**src/rtl/data_bus_pkg.sv**
```systemverilog
// data_bus_pkg: shared state encoding and width helper for the arbitrated data bus
package data_bus_pkg;
  localparam logic ST_IDLE = 1'b0;
  localparam logic ST_OWN  = 1'b1;
  function automatic int clog2w(input int n);
    return (n > 1) ? $clog2(n) : 1;
  endfunction
endpackage

```
**src/rtl/rr_priority_picker.sv**
```systemverilog
// rr_priority_picker: first requester found scanning upward from start_i with wrap
module rr_priority_picker import data_bus_pkg::*; #(
  parameter int NUM_SRC = 4,
  localparam int ID_W = clog2w(NUM_SRC)
) (
  input  logic [NUM_SRC-1:0] req_masked_i,
  input  logic [ID_W-1:0]    start_i,
  output logic [NUM_SRC-1:0] onehot_o,
  output logic [ID_W-1:0]    idx_o
);
  localparam logic [ID_W:0] NS = (ID_W+1)'(NUM_SRC);
  logic [ID_W:0] k;
  logic found;
  // Walk the sources from start_i, wrapping past the last one; the first hit wins
  always_comb begin
    onehot_o = '0;
    idx_o = '0;
    found = 1'b0;
    k = '0;
    for (int i = 0; i < NUM_SRC; i++) begin
      k = {1'b0, start_i} + (ID_W+1)'(i);
      if (k >= NS) k = k - NS;
      if (!found && req_masked_i[k[ID_W-1:0]]) begin
        found = 1'b1;
        onehot_o[k[ID_W-1:0]] = 1'b1;
        idx_o = k[ID_W-1:0];
      end
    end
  end
endmodule

```
**src/rtl/data_bus_arbiter_nto1.sv**
```systemverilog
// data_bus_arbiter_nto1: arbitrated N-to-1 data bus with registered grant and word
module data_bus_arbiter_nto1 import data_bus_pkg::*; #(
  parameter int NUM_SRC  = 4,
  parameter int DATA_W   = 8,
  parameter int RR_MODE  = 1,
  parameter int MAX_HOLD = 4,
  localparam int ID_W = clog2w(NUM_SRC)
) (
  input  logic                      clk_i,
  input  logic                      reset_i,
  input  logic [NUM_SRC-1:0]        req_i,
  input  logic [NUM_SRC*DATA_W-1:0] data_in_i,
  output logic [NUM_SRC-1:0]        grant_o,
  output logic [DATA_W-1:0]         data_out_o,
  output logic                      valid_o,
  output logic [ID_W-1:0]           owner_id_o
);
  localparam int HW = clog2w(MAX_HOLD + 1);
  localparam logic [HW-1:0] HOLD_MAX = HW'(MAX_HOLD);
  localparam logic [ID_W-1:0] LAST = ID_W'(NUM_SRC - 1);
  logic state_q, state_d;
  logic [NUM_SRC-1:0] grant_q, grant_d, win_oh;
  logic [ID_W-1:0] owner_q, owner_d, rr_q, rr_d, win_idx, start, sel;
  logic [HW-1:0] hold_q, hold_d;
  logic [DATA_W-1:0] data_q, data_d;
  logic owner_req, others, keep, pick;
  assign owner_req = |(req_i & grant_q);
  assign others = |(req_i & ~grant_q);
  assign keep = (state_q == ST_OWN) && owner_req && (!others || hold_q < HOLD_MAX);
  assign pick = |req_i && !keep;
  assign start = (RR_MODE != 0) ? rr_q : '0;
  // The current owner is masked out, so a forced hand-over never re-picks it and a
  // dropped owner contributes nothing anyway.
  rr_priority_picker #(.NUM_SRC(NUM_SRC)) u_picker (
    .req_masked_i(req_i & ~grant_q),
    .start_i     (start),
    .onehot_o    (win_oh),
    .idx_o       (win_idx)
  );
  // State register
  always_ff @(posedge clk_i or posedge reset_i)
    if (reset_i) state_q <= ST_IDLE;
    else state_q <= state_d;
  // Any request means the bus has an owner after the edge; otherwise it goes idle
  always_comb state_d = |req_i ? ST_OWN : ST_IDLE;
  // Next register values: keep the owner, hand over to the winner, or clear to idle
  always_comb begin
    sel = keep ? owner_q : win_idx;
    grant_d = keep ? grant_q : (pick ? win_oh : '0);
    owner_d = (keep || pick) ? sel : '0;
    hold_d = keep ? ((hold_q < HOLD_MAX) ? hold_q + 1'b1 : hold_q) : (pick ? HW'(1) : '0);
    data_d = (keep || pick) ? data_in_i[sel*DATA_W +: DATA_W] : data_q;
    rr_d = (keep || pick) ? ((sel == LAST) ? '0 : sel + 1'b1) : rr_q;
  end
  // Output, hold-count and pointer registers; data_out keeps its last word when idle
  always_ff @(posedge clk_i or posedge reset_i)
    if (reset_i) begin
      grant_q <= '0;
      owner_q <= '0;
      hold_q <= '0;
      data_q <= '0;
      rr_q <= '0;
    end else begin
      grant_q <= grant_d;
      owner_q <= owner_d;
      hold_q <= hold_d;
      data_q <= data_d;
      rr_q <= rr_d;
    end
  assign grant_o = grant_q;
  assign data_out_o = data_q;
  assign valid_o = state_q;
  assign owner_id_o = owner_q;
endmodule

```
**config.mk**
```make
export PLATFORM = ihp-sg13g2
export DESIGN_NAME = data_bus_arbiter_nto1
export DESIGN_NICKNAME = d
export VERILOG_FILES = /design/src/rtl/data_bus_pkg.sv /design/src/rtl/rr_priority_picker.sv /design/src/rtl/data_bus_arbiter_nto1.sv
export SDC_FILE = /design/constraint.sdc
export NUM_CORES = 1
export LEC_CHECK = 0
export ABC_CLOCK_PERIOD_IN_PS = 1820
export BUFFER_PORTS_ARGS = -buffer_cell sg13g2_buf_2
export CAP_MARGIN = 20
export CELL_PAD_IN_SITES_DETAIL_PLACEMENT = 1
export CELL_PAD_IN_SITES_GLOBAL_PLACEMENT = 1
export CORE_MARGIN = 20
export CORE_UTILIZATION = 39
export CTS_CLUSTER_SIZE = 8
export DETAILED_ROUTE_END_ITERATION = 7
export PLACE_DENSITY = 0.92
export SLEW_MARGIN = 25
export SYNTH_ARGS = -nofsm -noshare
export SYNTH_HDL_FRONTEND = slang
export SYNTH_SLANG_ARGS = --single-unit
export TNS_END_PERCENT = 50
```
**constraint.sdc**
```tcl
create_clock -name clk_i -period 1.82 [get_ports clk_i]
set_clock_uncertainty 0.15 [all_clocks]
set_input_delay 0.273 -clock clk_i [delete_from_list [all_inputs] [get_ports clk_i]]
set_output_delay 0.273 -clock clk_i [all_outputs]
set_load 0.01 [all_outputs]
```
**ihp-sg13g2_excerpts/config.mk**
```make
# Excerpt of ihp-sg13g2/config.mk
# A value set with ?= is a default, which the design's own settings replace.
export DONT_USE_CELLS += \
sg13g2_lgcp_1 \
sg13g2_sighold \
sg13g2_slgcp_1 \
sg13g2_dfrbp_2
export IO_PLACER_V ?= Metal2
export IO_PLACER_H ?= Metal3
export CORE_MARGIN ?= 17.5
export PLACE_DENSITY ?= 0.65
export MIN_ROUTING_LAYER    ?= Metal2
export MAX_ROUTING_LAYER    ?= Metal5
```
**ihp-sg13g2_excerpts/tech.lef**
```lef
# Excerpt of ihp-sg13g2/lef/sg13g2_tech.lef
LAYER Metal2
  TYPE ROUTING ;
  DIRECTION VERTICAL ;
  PITCH 0.48 ;
  WIDTH 0.20 ;
END Metal2
LAYER Metal3
  TYPE ROUTING ;
  DIRECTION HORIZONTAL ;
  PITCH 0.42 ;
  WIDTH 0.20 ;
END Metal3
LAYER Metal4
  TYPE ROUTING ;
  DIRECTION VERTICAL ;
  PITCH 0.48 ;
  WIDTH 0.20 ;
END Metal4
LAYER Metal5
  TYPE ROUTING ;
  DIRECTION HORIZONTAL ;
  PITCH 0.42 ;
  WIDTH 0.20 ;
END Metal5
# Excerpt of ihp-sg13g2/lef/sg13g2_stdcell.lef
SITE CoreSite
  CLASS CORE ;
  SIZE 0.48 BY 3.78 ;
END CoreSite
```
**ihp-sg13g2_excerpts/setRC.tcl**
```tcl
# Excerpt of ihp-sg13g2/setRC.tcl
# kohm/um and pF/um, for estimates until the routed wires are extracted.
set_layer_rc -layer Metal2 -resistance 2.53519E-03 -capacitance 1.69121E-04
set_layer_rc -layer Metal3 -resistance 1.54329E-03 -capacitance 1.82832E-04
set_layer_rc -layer Metal4 -resistance 6.31424E-04 -capacitance 1.66454E-04
set_layer_rc -layer Metal5 -resistance 6.84051E-04 -capacitance 8.57431E-05
set_wire_rc -signal -resistance 2.07259E-03 -capacitance 1.73072E-04
set_wire_rc -clock -resistance 2.48603E-03 -capacitance 1.44812E-04
```
**ihp-sg13g2_excerpts/cells.lib**
```liberty
/* Parts of the Liberty data used for synthesis and timing (excerpt, values as in the source).
   Cells: for some kinds of gate, the type with the most total area after synthesis of the first
   run. Some cells of the worst setup path after layout of the first run are included. Delay tables
   are given for some arcs of that path, cut to the rows and columns near its slews and loads. Of an
   arc's conditions, only those that set its delay on the path are kept. Other cells, attributes and
   tables are omitted. */
/* ihp-sg13g2/lib/sg13g2_stdcell_typ_1p20V_25C.lib */
library (sg13g2_stdcell_typ_1p20V_25C) {
  delay_model : table_lookup;
  capacitive_load_unit (1,pf);
  leakage_power_unit : "1pW";
  time_unit : "1ns";
  voltage_unit : "1V";
  input_threshold_pct_fall : 50;
  input_threshold_pct_rise : 50;
  nom_temperature : 25;
  nom_voltage : 1.2;
  output_threshold_pct_fall : 50;
  output_threshold_pct_rise : 50;
  slew_lower_threshold_pct_fall : 20;
  slew_lower_threshold_pct_rise : 20;
  slew_upper_threshold_pct_fall : 80;
  slew_upper_threshold_pct_rise : 80;
  operating_conditions (sg13g2_stdcell_typ_1p20V_25C) {
    process : 1;
    temperature : 25;
    voltage : 1.2;
  }
  lu_table_template (TIMING_DELAY_7x7ds1) {
    variable_1 : input_net_transition;
    variable_2 : total_output_net_capacitance;
  }
  cell (sg13g2_a21oi_2) {
    area : 14.5152;
    pin (Y) {
      direction : "output";
      function : "!((A1*A2)+B1)";
      max_capacitance : 0.6;
      timing () {
        related_pin : "A2";
        timing_sense : negative_unate;
        timing_type : combinational;
        cell_rise (TIMING_DELAY_7x7ds1) {
          index_1 ("0.0186, 0.0966, 0.174");
          index_2 ("0.001, 0.0468");
          values ( \
            "0.0509954, 0.185723", \
            "0.0785486, 0.218856", \
            "0.0945351, 0.246691" \
          );
        }
      }
    }
    pin (A1) {
      direction : "input";
      capacitance : 0.00581304;
    }
    pin (A2) {
      direction : "input";
      capacitance : 0.00608028;
    }
    pin (B1) {
      direction : "input";
      capacitance : 0.00564011;
    }
  }
  cell (sg13g2_a22oi_1) {
    area : 10.8486;
    cell_leakage_power : 138.865;
    pin (Y) {
      direction : "output";
      function : "!((A1*A2)+(B1*B2))";
      max_capacitance : 0.3;
    }
    pin (A1) {
      direction : "input";
      capacitance : 0.00310361;
    }
    pin (A2) {
      direction : "input";
      capacitance : 0.00309569;
    }
    pin (B1) {
      direction : "input";
      capacitance : 0.00303787;
    }
    pin (B2) {
      direction : "input";
      capacitance : 0.00301539;
    }
  }
  cell (sg13g2_buf_8) {
    area : 23.5872;
    pin (X) {
      direction : "output";
      function : "A";
      max_capacitance : 2.4;
      timing () {
        related_pin : "A";
        timing_sense : positive_unate;
        timing_type : combinational;
        cell_fall (TIMING_DELAY_7x7ds1) {
          index_1 ("0.0186, 0.0966");
          index_2 ("0.001, 0.1872");
          values ( \
            "0.0630408, 0.128584", \
            "0.100198, 0.166951" \
          );
        }
      }
    }
    pin (A) {
      direction : "input";
      capacitance : 0.00856578;
    }
  }
  cell (sg13g2_dfrbpq_1) {
    area : 48.9888;
    cell_leakage_power : 510.516;
    pin (Q) {
      direction : "output";
      function : "IQ";
      max_capacitance : 0.3;
      timing () {
        related_pin : "CLK";
        timing_sense : non_unate;
        timing_type : rising_edge;
        cell_rise (TIMING_DELAY_7x7ds1) {
          index_1 ("0.0186, 0.0966, 0.174");
          index_2 ("0.001, 0.0234, 0.039");
          values ( \
            "0.156312, 0.221556, 0.264872", \
            "0.193883, 0.259702, 0.303134", \
            "0.219552, 0.28525, 0.328671" \
          );
        }
      }
    }
    pin (CLK) {
      direction : "input";
      capacitance : 0.00276968;
    }
    pin (D) {
      direction : "input";
      capacitance : 0.00141962;
    }
    pin (RESET_B) {
      direction : "input";
      capacitance : 0.00508666;
    }
    ff (IQ,IQN) {
      clear : "RESET_B'";
      clocked_on : "CLK";
      next_state : "D";
    }
  }
  cell (sg13g2_mux2_2) {
    area : 19.9584;
    pin (X) {
      direction : "output";
      function : "(!S*A0)+(S*A1)";
      max_capacitance : 0.6;
      timing () {
        related_pin : "S";
        timing_sense : negative_unate;
        timing_type : combinational;
        when : "(A0 * !A1)";
        cell_fall (TIMING_DELAY_7x7ds1) {
          index_1 ("0.0966, 0.174");
          index_2 ("0.001, 0.0468");
          values ( \
            "0.193317, 0.272163", \
            "0.214624, 0.293276" \
          );
        }
      }
    }
    pin (A0) {
      direction : "input";
      capacitance : 0.00277208;
    }
    pin (A1) {
      direction : "input";
      capacitance : 0.00287527;
    }
    pin (S) {
      direction : "input";
      capacitance : 0.00504218;
    }
  }
  cell (sg13g2_mux4_1) {
    area : 38.1024;
    cell_leakage_power : 464.975;
    pin (X) {
      direction : "output";
      function : "(A0*(!S0*!S1))+(A1*(S0*!S1))+(A2*(!S0*S1))+(A3*(S0*S1))";
      max_capacitance : 0.3;
    }
    pin (A0) {
      direction : "input";
      capacitance : 0.0027824;
    }
    pin (A1) {
      direction : "input";
      capacitance : 0.00275974;
    }
    pin (A2) {
      direction : "input";
      capacitance : 0.00278105;
    }
    pin (A3) {
      direction : "input";
      capacitance : 0.00284281;
    }
    pin (S0) {
      direction : "input";
      capacitance : 0.00824878;
    }
    pin (S1) {
      direction : "input";
      capacitance : 0.00501805;
    }
  }
  cell (sg13g2_nand2_1) {
    area : 7.2576;
    cell_leakage_power : 81.2456;
    pin (Y) {
      direction : "output";
      function : "!(A*B)";
      max_capacitance : 0.3;
    }
    pin (A) {
      direction : "input";
      capacitance : 0.00288593;
    }
    pin (B) {
      direction : "input";
      capacitance : 0.00297812;
    }
  }
  cell (sg13g2_nor2b_2) {
    area : 12.7008;
    pin (Y) {
      direction : "output";
      function : "!(A+!B_N)";
      max_capacitance : 0.6;
      timing () {
        related_pin : "A";
        timing_sense : negative_unate;
        timing_type : combinational;
        cell_fall (TIMING_DELAY_7x7ds1) {
          index_1 ("0.0966, 0.174");
          index_2 ("0.001, 0.0468");
          values ( \
            "0.0392955, 0.122412", \
            "0.0494213, 0.157155" \
          );
        }
      }
    }
    pin (A) {
      direction : "input";
      capacitance : 0.00567165;
    }
    pin (B_N) {
      direction : "input";
      capacitance : 0.00268047;
    }
  }
  cell (sg13g2_o21ai_1) {
    area : 9.072;
    cell_leakage_power : 126.64;
    pin (Y) {
      direction : "output";
      function : "!((A1+A2)*B1)";
      max_capacitance : 0.3;
    }
    pin (A1) {
      direction : "input";
      capacitance : 0.00337155;
    }
    pin (A2) {
      direction : "input";
      capacitance : 0.0033406;
    }
    pin (B1) {
      direction : "input";
      capacitance : 0.00320963;
    }
  }
}
```
-- Word-level counts from Yosys, hierarchy flattened
Index checks and enable logic that the tools add are counted.
- word-level logic and storage cells: 96
- output and inout bits: 15
- register bits: 20
- input bits: 38
- reductions and logical operators: 20
- bitwise gates (word level): 6
- muxes and demuxes: 39
- add/subtract/negate cells: 9
- $lt $le $gt $ge: 13
- shifts and indexed selects: 1
- equality and inequality tests: 2
- operator list (cell ; count):
    32-bit by 6-bit variable part select with 8-bit output ; 1
    2-bit 2-to-1 mux ; 11
    4-bit 2-to-1 mux ; 5
    1-bit 2-to-1 mux ; 13
    2-bit by 3-bit less-than comparator with 1-bit output (second input constant) ; 4
    4-bit OR ; 3
    4-bit OR reduction ; 3
    1-bit logical AND ; 10
    3-bit greater-or-equal comparator (second input constant) ; 3
    4-bit AND ; 2
    1-bit binary-select mux with 2-bit select ; 4
    1-bit demux with 2-bit select ; 4
    2-bit by 1-bit greater-or-equal comparator with 1-bit output (second input constant) ; 4
    2-bit by 1-bit subtractor with 2-bit output (second input constant) ; 4
    2-bit by 2-bit adder with 3-bit output (second input constant) ; 2
    3-bit 2-to-1 mux ; 2
    1-bit logical NOT ; 5
    4-bit NOT ; 1
    2-bit by 1-bit adder with 3-bit output (second input constant) ; 1
    3-bit by 1-bit adder with 3-bit output (second input constant) ; 1
    2-bit by 3-bit greater-or-equal comparator with 1-bit output (second input constant) ; 1
    3-bit less-than comparator (second input constant) ; 1
    2-bit by 1-bit adder with 2-bit output (second input constant) ; 1
    2-bit equality test (second input constant) ; 1
    other kinds (2) ; 3

-- Longest topological paths before layout
Gate-level depths: netlist of the first run.
- word-level depth: 17
- gate-level depth with buffers: 8
- depth with buffers taken out: 6

-- By module
Synthesis of the first run repeated with hierarchy kept, for this count alone.
- cells, all modules: 116
- area, all modules: 2262.4 um2
- by module, submodules not included (module ; sequential area each (um2) ; area an instance (um2) ; instances ; cells each):
    data_bus_arbiter_nto1 ; 979.8 ; 1950.4 ; 1 ; 86
    rr_priority_picker ; 0.0 ; 312.0 ; 1 ; 30

-- Worst setup path after synthesis of the first run
Ideal clock, no wire load.
- path type: input to register
- start point: input port req_i[0]
- end point: register data_q[0], in the netlist data_out_o[0]
- required time: 1548 ps
- stages on the path: 8
- setup slack: 244 ps
- arrival time: 1304 ps
- path buffers: 2
- library setup time: 122 ps
- cell sequence: nor2b_1 > buf_4 > or4_1 > a21oi_2 > mux2_2 > buf_8 > mux4_1 > mux2_1
- cells in the longest elaborated chain, start to end: 15
- elaborated cells on any way between the ends: 35
- those cells by class: 1 x shift; 16 x mux; 2 x bitwise; 16 x reduce/logical
- ends and longest elaborated chain (element ; line ; text):
    from (decl) ; data_bus_arbiter_nto1.sv:11 ; input logic [NUM_SRC-1:0] req_i,
    4-bit AND ; data_bus_arbiter_nto1.sv:28, data_bus_arbiter_nto1.sv:35 ;
    1-bit binary-select mux with 2-bit select ; rr_priority_picker.sv:23 ; if (!found && req_masked_i[k[ID_W-1:0]]) begin
    1-bit 2-to-1 mux (implied by the code) ; rr_priority_picker.sv:23 ;
    1-bit 2-to-1 mux ; rr_priority_picker.sv:23 ;
    1-bit logical NOT ; rr_priority_picker.sv:23 ;
    1-bit logical AND ; rr_priority_picker.sv:23 ;
    1-bit 2-to-1 mux ; rr_priority_picker.sv:23 ;
    1-bit logical NOT ; rr_priority_picker.sv:23 ;
    1-bit logical AND ; rr_priority_picker.sv:23 ;
    1-bit 2-to-1 mux ; rr_priority_picker.sv:23 ;
    1-bit logical NOT ; rr_priority_picker.sv:23 ;
    1-bit logical AND ; rr_priority_picker.sv:23 ;
    2-bit 2-to-1 mux ; rr_priority_picker.sv:23 ;
    2-bit 2-to-1 mux ; data_bus_arbiter_nto1.sv:48 ; sel = keep ? owner_q : win_idx;
    32-bit by 6-bit variable part select with 8-bit output ; data_bus_arbiter_nto1.sv:52 ; data_d = (keep || pick) ? data_in_i[sel*DATA_W +: DATA_W] : data_q;
    to (signal assigned) ; data_bus_arbiter_nto1.sv:67 ; data_q <= data_d;
    to (decl) ; data_bus_arbiter_nto1.sv:25 ; logic [DATA_W-1:0] data_q, data_d;
Several ways; a longest one is shown, not always the timed one. The select of a mux whose other input is x is not followed.
A chain may end at the register's enable or synchronous reset.

-- Worst setup path in the final report of the first run
- start point: register grant_q[3], in the netlist grant_o[3]
- end point: register data_q[0], in the netlist data_out_o[0]
- cells in the longest elaborated chain, start to end: 16
- elaborated cells on any way between the ends: 35
- those cells by class: 1 x shift; 16 x mux; 3 x bitwise; 15 x reduce/logical
- ends and longest elaborated chain (element ; line ; text):
    from (decl) ; data_bus_arbiter_nto1.sv:22 ; logic [NUM_SRC-1:0] grant_q, grant_d, win_oh;
    from (signal assigned) ; data_bus_arbiter_nto1.sv:64 ; grant_q <= grant_d;
    4-bit NOT ; data_bus_arbiter_nto1.sv:28, data_bus_arbiter_nto1.sv:35 ;
    4-bit AND ; data_bus_arbiter_nto1.sv:28, data_bus_arbiter_nto1.sv:35 ;
    1-bit binary-select mux with 2-bit select ; rr_priority_picker.sv:23 ;
    1-bit 2-to-1 mux (implied by the code) ; rr_priority_picker.sv:23 ;
    1-bit 2-to-1 mux ; rr_priority_picker.sv:23 ;
    1-bit logical NOT ; rr_priority_picker.sv:23 ;
    1-bit logical AND ; rr_priority_picker.sv:23 ;
    1-bit 2-to-1 mux ; rr_priority_picker.sv:23 ;
    1-bit logical NOT ; rr_priority_picker.sv:23 ;
    1-bit logical AND ; rr_priority_picker.sv:23 ;
    1-bit 2-to-1 mux ; rr_priority_picker.sv:23 ;
    1-bit logical NOT ; rr_priority_picker.sv:23 ;
    1-bit logical AND ; rr_priority_picker.sv:23 ;
    2-bit 2-to-1 mux ; rr_priority_picker.sv:23 ;
    2-bit 2-to-1 mux ; data_bus_arbiter_nto1.sv:48 ;
    32-bit by 6-bit variable part select with 8-bit output ; data_bus_arbiter_nto1.sv:52 ;
Several ways; a longest one is shown, not always the timed one. The select of a mux whose other input is x is not followed.

-- The excerpt's cells in the synthesized netlist of the first run
- cells by type (cell ; count ; area (um2)):
    dfrbpq_1 ; 20 ; 979.8
    mux4_1 ; 8 ; 304.8
    o21ai_1 ; 9 ; 81.6
    a22oi_1 ; 6 ; 65.1
    nand2_1 ; 6 ; 43.5
    nor2b_2 ; 3 ; 38.1
    buf_8 ; 1 ; 23.6
    mux2_2 ; 1 ; 20.0
    a21oi_2 ; 1 ; 14.5
    types not in the excerpt (18) ; 50 ; 571.5
    all cells ; 105 ; 2142.6

-- Cell delays on the worst setup path of the routed design of the first run
With extracted wires. A load is pins plus wire; the timer also models wire resistance, so a delay can differ from the table's value at that load.
- path type: register to register
- launch clock arrival: 0.1847 ns
- arcs (cell ; pins ; edge in and out ; wire delay to the input (ns) ; slew at the input (ns) ; fanout ; load (pF) ; arc delay (ns) ; arrival at the output (ns)):
    dfrbpq_1 ; CLK -> Q ; rise -> rise ; 0.0000 ; 0.0380 ; 5 ; 0.0265 ; 0.2395 ; 0.4242
    nor2b_2 ; A -> Y ; rise -> fall ; 0.0005 ; 0.1135 ; 8 ; 0.0378 ; 0.1118 ; 0.5365
    or4_1 ; A -> X ; fall -> fall ; 0.0007 ; 0.0892 ; 1 ; 0.0078 ; 0.2366 ; 0.7738
    a21oi_2 ; A2 -> Y ; fall -> rise ; 0.0001 ; 0.0556 ; 3 ; 0.0188 ; 0.1172 ; 0.8911
    mux2_2 ; S -> X ; rise -> fall ; 0.0003 ; 0.1030 ; 4 ; 0.0245 ; 0.2353 ; 1.1268
    buf_8 ; A -> X ; fall -> fall ; 0.0004 ; 0.0686 ; 8 ; 0.0678 ; 0.1100 ; 1.2372
    mux4_1 ; S0 -> X ; fall -> rise ; 0.0010 ; 0.0408 ; 1 ; 0.0064 ; 0.2057 ; 1.4438
    mux2_1 ; A1 -> X ; rise -> rise ; 0.0001 ; 0.0464 ; 1 ; 0.0024 ; 0.0902 ; 1.5342
- arrival time: 1.5342 ns
- required time: 1.7403 ns
- setup slack: 0.2061 ns

==> results.json, run 1 <==
{
  "synth-seq-cells": 20,
  "cpMaxStageDelayCell": "dfrbpq_1",
  "final_util_pct": 54.7,
  "hold_class": "flip-flop to flip-flop",
  "path_depth": 7,
  "yosysSeqAreaShare_pct": 45.7,
  "placed_area_um2": 2680,
  "end_kind": "flip-flop",
  "syn_avg_cell_area_um2": 20.4,
  "required_ns": 1.74,
  "start_util_pct": 42.6,
  "cp-start-kind": "flip-flop",
  "ys.flop_type": "dfrbpq_1",
  "seq_area_um2": 980,
  "antenna_found_initial": 0,
  "synth_area_leaders": "dfrbpq_1, mux4_1, mux2_1",
  "synth_top_cell_by_area": "dfrbpq_1",
  "grt_start_max_net_pins": 9,
  "arrival_ns": 1.53,
  "gp_congestion": 0.620,
  "root_buffer": "buf_4",
  "switching_power_mw": 0.656,
  "grt_pass1_wl_um": 8320,
  "drc": 0,
  "clock_power_share_pct": 8.3,
  "core_area_um2": 5030,
  "max_stage_delay_ns": 0.24,
  "drt-initial-drc-count": 114,
  "drive_above_1_share_pct": 37.6,
  "num-nets-final": 210,
  "p_leak_nw": 145,
  "worstSetupPathType": "flip-flop to flip-flop",
  "synth_top_area_share_pct": 45.7,
  "viasPerCell": 6.41,
  "relSlewSlack_pct": 87.6,
  "drv_fanout": 0,
  "synth_area_um2": 2140,
  "hold_viol": 0,
  "clk_path_buf_depth": 2,
  "routed_wl_um": 5470,
  "routed.top_layer": "Metal4",
  "antenna_left": 0,
  "cts_sinks": 20,
  "drv_slew": 0,
  "final_common_cell": "buf_2",
  "die_w_um": 114,
  "pwr-share-seq_pct": 41.9,
  "grt_use_total_pct": 6.16,
  "tightest_slew_ns": 0.311,
  "clock_latency_ns": 0.19,
  "intPower_mw": 1.67,
  "cts_inserted_buffers": 5,
  "io_pins": 53,
  "fillCellCount": 337,
  "fin_ws_ns": 0.206,
  "cp_num_buf_inv": 1,
  "worstPathCellList": "nor2b_2 -> or4_1 -> a21oi_2 -> mux2_2 -> buf_8 -> mux4_1 -> mux2_1",
  "p_per_area_nw_per_um2": 844,
  "final_area_um2": 2750,
  "syn_inst": 105,
  "taps": 0,
  "syn-num-nets": 143,
  "dp_hpwl_um": 4590,
  "synth_cell_types": 27,
  "grt_pass1_vias": 1168,
  "yosysWarnings": 1,
  "swShare_pct": 28.2,
  "num_vias": 1090,
  "post-place-cells": 165,
  "path_clk_slew_ns": 0.04,
  "place_ws_ns": 0.102,
  "critPathMaxFanout": 8,
  "antenna_cells": 0,
  "multi_input_area_um2": 1070,
  "ir_drop_uv": 7600,
  "total_power_mw": 2.32,
  "fin_cells": 170,
  "die_area_um2": 13000,
  "port_buffers": 52,
  "reg2regPathDepth": 7,
  "cts_hold_buf": 0,
  "setup_viol": 0,
  "route.metal3.wl_um": 2640,
  "rsz0062_at_grt": "false",
  "metal4_length_um": 141,
  "status": "finished, final reports clean",
  "metal2Wirelength_um": 2690,
  "dr.pass1.iters": 4,
  "wire_per_inst_um": 32.2,
  "setup_tns_ns": 0,
  "comb_power_share_pct": 49.9,
  "holdWs_ns": 0.167,
  "layout_common_cells": "buf_2, dfrbpq_1, buf_1",
  "cts_tree": "built",
  "grt_overflow": 0,
  "post-cts-setup-buffers": 0,
  "timing.fmax_mhz": 620,
  "die-height_um": 114,
  "crit_family": "multiplexers",
  "area_growth_pct": 28.5,
  "cap_viol_max_count": 0,
  "fp-row-count": 18,
  "min_path_cells": 1,
  "finalCritPeriodShare_pct": 88.7,
  "fin_crit_ns": 1.61,
  "postCtsResizedCells": 0,
  "htreeDepth": 2
}
logic make-up after synthesis:
family / synth area share (%)
compound gates: 13.0
flops: 45.7
simple gates: 11.4
buf+inv: 4.15
xor+xnor: 2.03
mux: 23.6
power groups by stage:
stage | clock [mW] | combinational, mW | sequential, mW
after CTS | 0.199 | 1.16 | 0.978
after global placement | 0 | 1.13 | 0.974
after global routing | 0.216 | 1.25 | 0.994
final | 0.192 | 1.16 | 0.973
after floorplan | 0 | 0.825 | 0.984
after detailed placement | 0 | 1.15 | 0.985
flip-flops by register name (all words and copies together), names as in the netlist:
name	count
data_out_o	8
hold_q	3
rr_q	2
owner_id_o	2
grant_o	4
valid_o	1
cell type report:
| type | count | area share [%] |
|---|---|---|
| multi-input cells | 75 | 39.0 |
| flip-flops and latches | 20 | 35.6 |
| repair buffers | 65 | 21.8 |
| clock buffers | 5 | 2.64 |
| inverters | 5 | 0.989 |
path summary, 6_finish.rpt:
check	endpoint	slack [ns]	start
worst max-delay path	data_out_o[0]	0.21	grant_o[3]
worst max register to register	data_out_o[0]	0.21	grant_o[3]
min in group asynchronous	rr_q[0]	0.25	reset_i
max in group asynchronous	valid_o	0.97	reset_i
worst min-delay path	data_out_o[5]	0.17	data_out_o[5]
worst min register to register	data_out_o[5]	0.17	data_out_o[5]
metal layers:
layer	GRT usage [%]	vias to the layer above
Metal3	10.3	31
Metal5	0	-
Metal1	-	549
Metal2	14.7	510
Metal4	0.150	0
cells in the mapped netlist (3+ instances only):
cell type  count
nor2_1         4
a21o_1         5
a22oi_1        6
o21ai_1        9
nor4_1         4
mux2_1        10
a21oi_1        6
dfrbpq_1      20
inv_1          5
nand2_1        6
mux4_1         8
nor2b_2        3
worst reg2reg max path, stage delays in order, from the launching register on:
cell	delay [ns]
dfrbpq_1	0.24
nor2b_2	0.11
or4_1	0.24
a21oi_2	0.12
mux2_2	0.24
buf_8	0.11
mux4_1	0.21
mux2_1	0.09
No activity file was read; power rests on OpenSTA's default activity.
==> inputs of run 2 (changes only) <==
--- a/config.mk
+++ b/config.mk
@@ -11,10 +11,11 @@
 export CELL_PAD_IN_SITES_DETAIL_PLACEMENT = 1
 export CELL_PAD_IN_SITES_GLOBAL_PLACEMENT = 1
 export CORE_MARGIN = 20
-export CORE_UTILIZATION = 39
+export CORE_UTILIZATION = 25
+export CTS_CLUSTER_DIAMETER = 200
 export CTS_CLUSTER_SIZE = 8
 export DETAILED_ROUTE_END_ITERATION = 7
-export PLACE_DENSITY = 0.92
+export PLACE_DENSITY = 0.66
 export SLEW_MARGIN = 25
 export SYNTH_ARGS = -nofsm -noshare
 export SYNTH_HDL_FRONTEND = slang
==> run 2 against run 1 <==
Die area up 35%. Highest routed layer unchanged. Largest power group unchanged. Sequential power about the same. Via count down 4.3%. Hold slack better by 0.0016 ns. Critical path depth unchanged. Register-to-register slack better by 0.04 ns. Core utilization down 21 points. Non-clock buffer count unchanged.
==> results.json, run 2 (synthesis gave the netlist of run 1 again) <==
{
  "finalCritPeriodShare_pct": 86.6,
  "min_path_cells": 1,
  "holdPathEnd": "data_out_o[2]",
  "cts_tree": "built",
  "ir_drop_uv": 6640,
  "area_growth_pct": 27.8,
  "relSlewSlack_pct": 90.9,
  "status": "finished, final reports clean",
  "p_leak_nw": 329,
  "viasPerCell": 6.14,
  "wire_per_inst_um": 33.2,
  "layout_common_cells": "buf_2, dfrbpq_1, buf_1",
  "die_area_um2": 17600,
  "holdCritStartpoint": "data_out_o[2]",
  "r2r_setup_slack_ns": 0.24,
  "holdWs_ns": 0.169,
  "grt_pass1_wl_um": 8410,
  "postCtsResizedCells": 0,
  "required_ns": 1.74,
  "hold_class": "flip-flop to flip-flop",
  "p_per_area_nw_per_um2": 840,
  "taps": 0,
  "grt_overflow": 0,
  "drv_slew": 0,
  "final_util_pct": 34.2,
  "clk_path_buf_depth": 2,
  "rsz0062_at_grt": "false",
  "cap_viol_max_count": 0,
  "reg2reg_from": "grant_o[1]",
  "path_clk_slew_ns": 0.04,
  "cts_hold_buf": 0,
  "die_w_um": 133,
  "num-nets-final": 210,
  "drive_above_1_share_pct": 37.6,
  "drt-initial-drc-count": 78,
  "crit_family": "multiplexers",
  "cp-start-kind": "flip-flop",
  "start_util_pct": 26.7,
  "num_vias": 1043,
  "end_kind": "flip-flop",
  "cts_sinks": 20,
  "hold_viol": 0,
  "grt_pass1_vias": 1185,
  "cp_num_buf_inv": 1,
  "cpMaxStageDelayCell": "dfrbpq_1",
  "clock_latency_ns": 0.19,
  "final_common_cell": "buf_2",
  "fin_crit_ns": 1.58,
  "worstPathCellList": "nor2b_2 -> or4_1 -> a21oi_2 -> mux2_2 -> buf_8 -> mux4_1 -> mux2_1",
  "fp-row-count": 23,
  "gp_congestion": 0.594,
  "drc": 0,
  "max_stage_delay_ns": 0.25,
  "die-height_um": 133,
  "routed_wl_um": 5650,
  "root_buffer": "buf_4",
  "grt_use_total_pct": 4.44,
  "dr.pass1.iters": 4,
  "antenna_left": 0,
  "cts_inserted_buffers": 5,
  "rr_endpoint": "data_out_o[3]",
  "largest_reg_flops": 8,
  "antenna_found_initial": 0,
  "setup_viol": 0,
  "worstSetupPathType": "flip-flop to flip-flop",
  "critPathMaxFanout": 8,
  "antenna_cells": 0,
  "htreeDepth": 2,
  "reg2regPathDepth": 7,
  "arrival_ns": 1.49,
  "grt_start_max_net_pins": 9,
  "dp_hpwl_um": 4760,
  "timing.fmax_mhz": 635,
  "drv_fanout": 0,
  "setup_tns_ns": 0,
  "core_area_um2": 8010,
  "tightest_slew_ns": 0.228,
  "port_buffers": 52,
  "io_pins": 53,
  "post-cts-setup-buffers": 0
}
[run 2: changes by cell type in the layout (fill, tap and decap cells not counted)]
cell / delta
buf_2: +1
buf_8: -1
[run 2: worst max path at each step]
stage               startpoint            end  cells past startpoint  slack, ns
floorplan             req_i[0]  data_out_o[0]                      8       0.24
global route        grant_o[1]  data_out_o[3]                      7       0.17
finish              grant_o[1]  data_out_o[3]                      7       0.24
CTS                 grant_o[1]  data_out_o[3]                      7       0.23
global placement      req_i[3]  data_out_o[0]                      9       0.15
detailed placement    req_i[3]  data_out_o[3]                      9       0.09
[run 2: power breakdown]
| group | internal (mW) | switching, mW |
|---|---|---|
| Clock | 0.101 | 0.0905 |
| Sequential | 0.880 | 0.0905 |
| Combinational | 0.666 | 0.472 |
| Total | 1.65 | 0.653 |
[run 2: metrics by stage]
stage	cell area [um2]	worst slack [ns]	total power, mW	instances
final	2740	0.244	2.30	170
after global placement	2670	0.148	2.09	165
after floorplan	2140	0.244	1.81	105
after global routing	2740	0.169	2.43	170
after detailed placement	2670	0.0882	2.13	165
after CTS	2740	0.229	2.32	170
[run 2: area by class of cell]
type	instances	area, um2
multi-input cells	75	1070
fillers	580	5270
repair buffers	65	584
flip-flops and latches	20	980
clock buffers	5	72.6
inverters	5	27.2
[run 2: metal layers]
| metal | routed length [um] | global-route usage (%) | vias to the layer above |
|---|---|---|---|
| Metal1 | - | - | 547 |
| Metal2 | 2730 | 9.94 | 487 |
| Metal3 | 2850 | 8.00 | 9 |
| Metal4 | 75 | 0 | 0 |
| Metal5 | 0 | 0 | - |
==> inputs of run 3 (changes only) <==
--- a/config.mk
+++ b/config.mk
@@ -16,6 +16,7 @@
 export CTS_CLUSTER_SIZE = 8
 export DETAILED_ROUTE_END_ITERATION = 7
 export PLACE_DENSITY = 0.66
+export RECOVER_POWER = 50
 export SLEW_MARGIN = 25
 export SYNTH_ARGS = -nofsm -noshare
 export SYNTH_HDL_FRONTEND = slang
==> run 3 against run 2 <==
Register-to-register slack barely moved. Routed wire length fell by 0.11%. Maximum frequency fell by 0.51%. Core utilization fell by 0.25 points. Critical path type unchanged. Final area fell by 0.73%. Non-clock buffer count did not move. Global-route usage did not move. Count of clock-buffer cells in the layout did not move.
==> results.json, run 3 (synthesis gave the netlist of run 1 again) <==
{
  "cts_inserted_buffers": 5,
  "die_w_um": 133,
  "start_util_pct": 26.7,
  "antenna_found_initial": 0,
  "critPathMaxFanout": 8,
  "cp-start-kind": "flip-flop",
  "timing.fmax_mhz": 631,
  "die_area_um2": 17600,
  "place_ws_ns": 0.0882,
  "die-height_um": 133,
  "io_pins": 53,
  "fin_ws_ns": 0.236,
  "ir_drop_uv": 6460,
  "p_leak_nw": 330,
  "core_area_um2": 8010,
  "fin_crit_ns": 1.58,
  "layout_common_cells": "buf_2, buf_1, dfrbpq_1",
  "routed_wl_um": 5640,
  "metal2Wirelength_um": 2650,
  "cp_num_buf_inv": 1,
  "drv_slew": 0,
  "rsz0062_at_grt": "false",
  "final_common_cell": "buf_2",
  "grt_overflow": 0,
  "clock_latency_ns": 0.19,
  "wire_per_inst_um": 33.2,
  "cpMaxStageDelayCell": "dfrbpq_1",
  "grt_pass1_vias": 1185,
  "path_depth": 7,
  "metal4_length_um": 136,
  "reg2regPathDepth": 7,
  "cap_viol_max_count": 0,
  "viasPerCell": 6.21,
  "worstPathCellList": "nor2b_2 -> or4_1 -> a21oi_2 -> mux2_2 -> buf_8 -> mux4_1 -> mux2_1",
  "multi_input_area_um2": 1070,
  "route.metal3.wl_um": 2850,
  "postCtsResizedCells": 0,
  "largest_reg_flops": 8,
  "path_clk_slew_ns": 0.04,
  "fillCellCount": 580,
  "hold_viol": 0,
  "taps": 0,
  "grt_start_max_net_pins": 9,
  "min_path_cells": 1,
  "gp_congestion": 0.594,
  "cts_hold_buf": 0,
  "worstSetupPathType": "flip-flop to flip-flop",
  "port_buffers": 52,
  "cts_sinks": 20,
  "relSlewSlack_pct": 91.0,
  "num-nets-final": 210,
  "max_stage_delay_ns": 0.25,
  "arrival_ns": 1.50,
  "end_kind": "flip-flop",
  "num_vias": 1055,
  "tightest_slew_ns": 0.225,
  "p_per_area_nw_per_um2": 838,
  "area_growth_pct": 26.8,
  "drive_above_1_share_pct": 31.2,
  "required_ns": 1.74,
  "drt-initial-drc-count": 82,
  "setup_tns_ns": 0,
  "fp-row-count": 23,
  "crit_family": "multiplexers",
  "hold_class": "flip-flop to flip-flop",
  "setup_viol": 0,
  "drc": 0,
  "r2r_setup_slack_ns": 0.24,
  "status": "finished, final reports clean",
  "clk_path_buf_depth": 2,
  "grt_use_total_pct": 4.44,
  "seq_area_um2": 980,
  "htreeDepth": 2,
  "grt_pass1_wl_um": 8410,
  "dr.pass1.iters": 4,
  "root_buffer": "buf_4",
  "finalCritPeriodShare_pct": 87.0,
  "antenna_left": 0,
  "post-cts-setup-buffers": 0,
  "cts_tree": "built",
  "antenna_cells": 0,
  "holdWs_ns": 0.168,
  "drv_fanout": 0,
  "dp_hpwl_um": 4760
}
## run 3: cell count changes in the layout (fill, tap and decap cells not counted)
cell / previous run / this run
buf_2: 53 / 42
buf_1: 11 / 22
## run 3: report_power, final
group,switching (mW),internal [mW]
logic,0.469,0.646
clock network,0.0924,0.101
registers,0.0893,0.880
total,0.651,1.63
## run 3: area by class of cell
| class | instances | area share (%) |
|---|---|---|
| Clock buffer | 5 | 2.67 |
| Inverter | 5 | 1.00 |
| Multi-Input combinational cell | 75 | 39.5 |
| Sequential cell | 20 | 36.0 |
| Timing Repair Buffer | 65 | 20.8 |
## run 3: layer usage
metal / GRT usage, % / part of all wire [%]
Metal5: 0 / 0.018
Metal4: 0 / 2.4
Metal3: 8.00 / 51
Metal2: 9.94 / 47
## run 3: worst paths after layout
check                               from       endpoint
setup / recovery              grant_o[1]  data_out_o[3]
hold reg to reg            data_out_o[2]  data_out_o[2]
max in group asynchronous        reset_i      hold_q[1]
hold / removal             data_out_o[2]  data_out_o[2]
setup reg to reg              grant_o[1]  data_out_o[3]
min in group asynchronous        reset_i     grant_o[3]
## run 3: per-stage QoR
step	std cells	power (mW)	instance area (um2)	util (%)
after floorplan	105	1.81	2140	-
after global placement	165	2.09	2670	33.3
after detailed placement	165	2.13	2670	33.3
after CTS	170	2.32	2740	34.2
after global routing	170	2.41	2720	33.9
final	170	2.28	2720	33.9
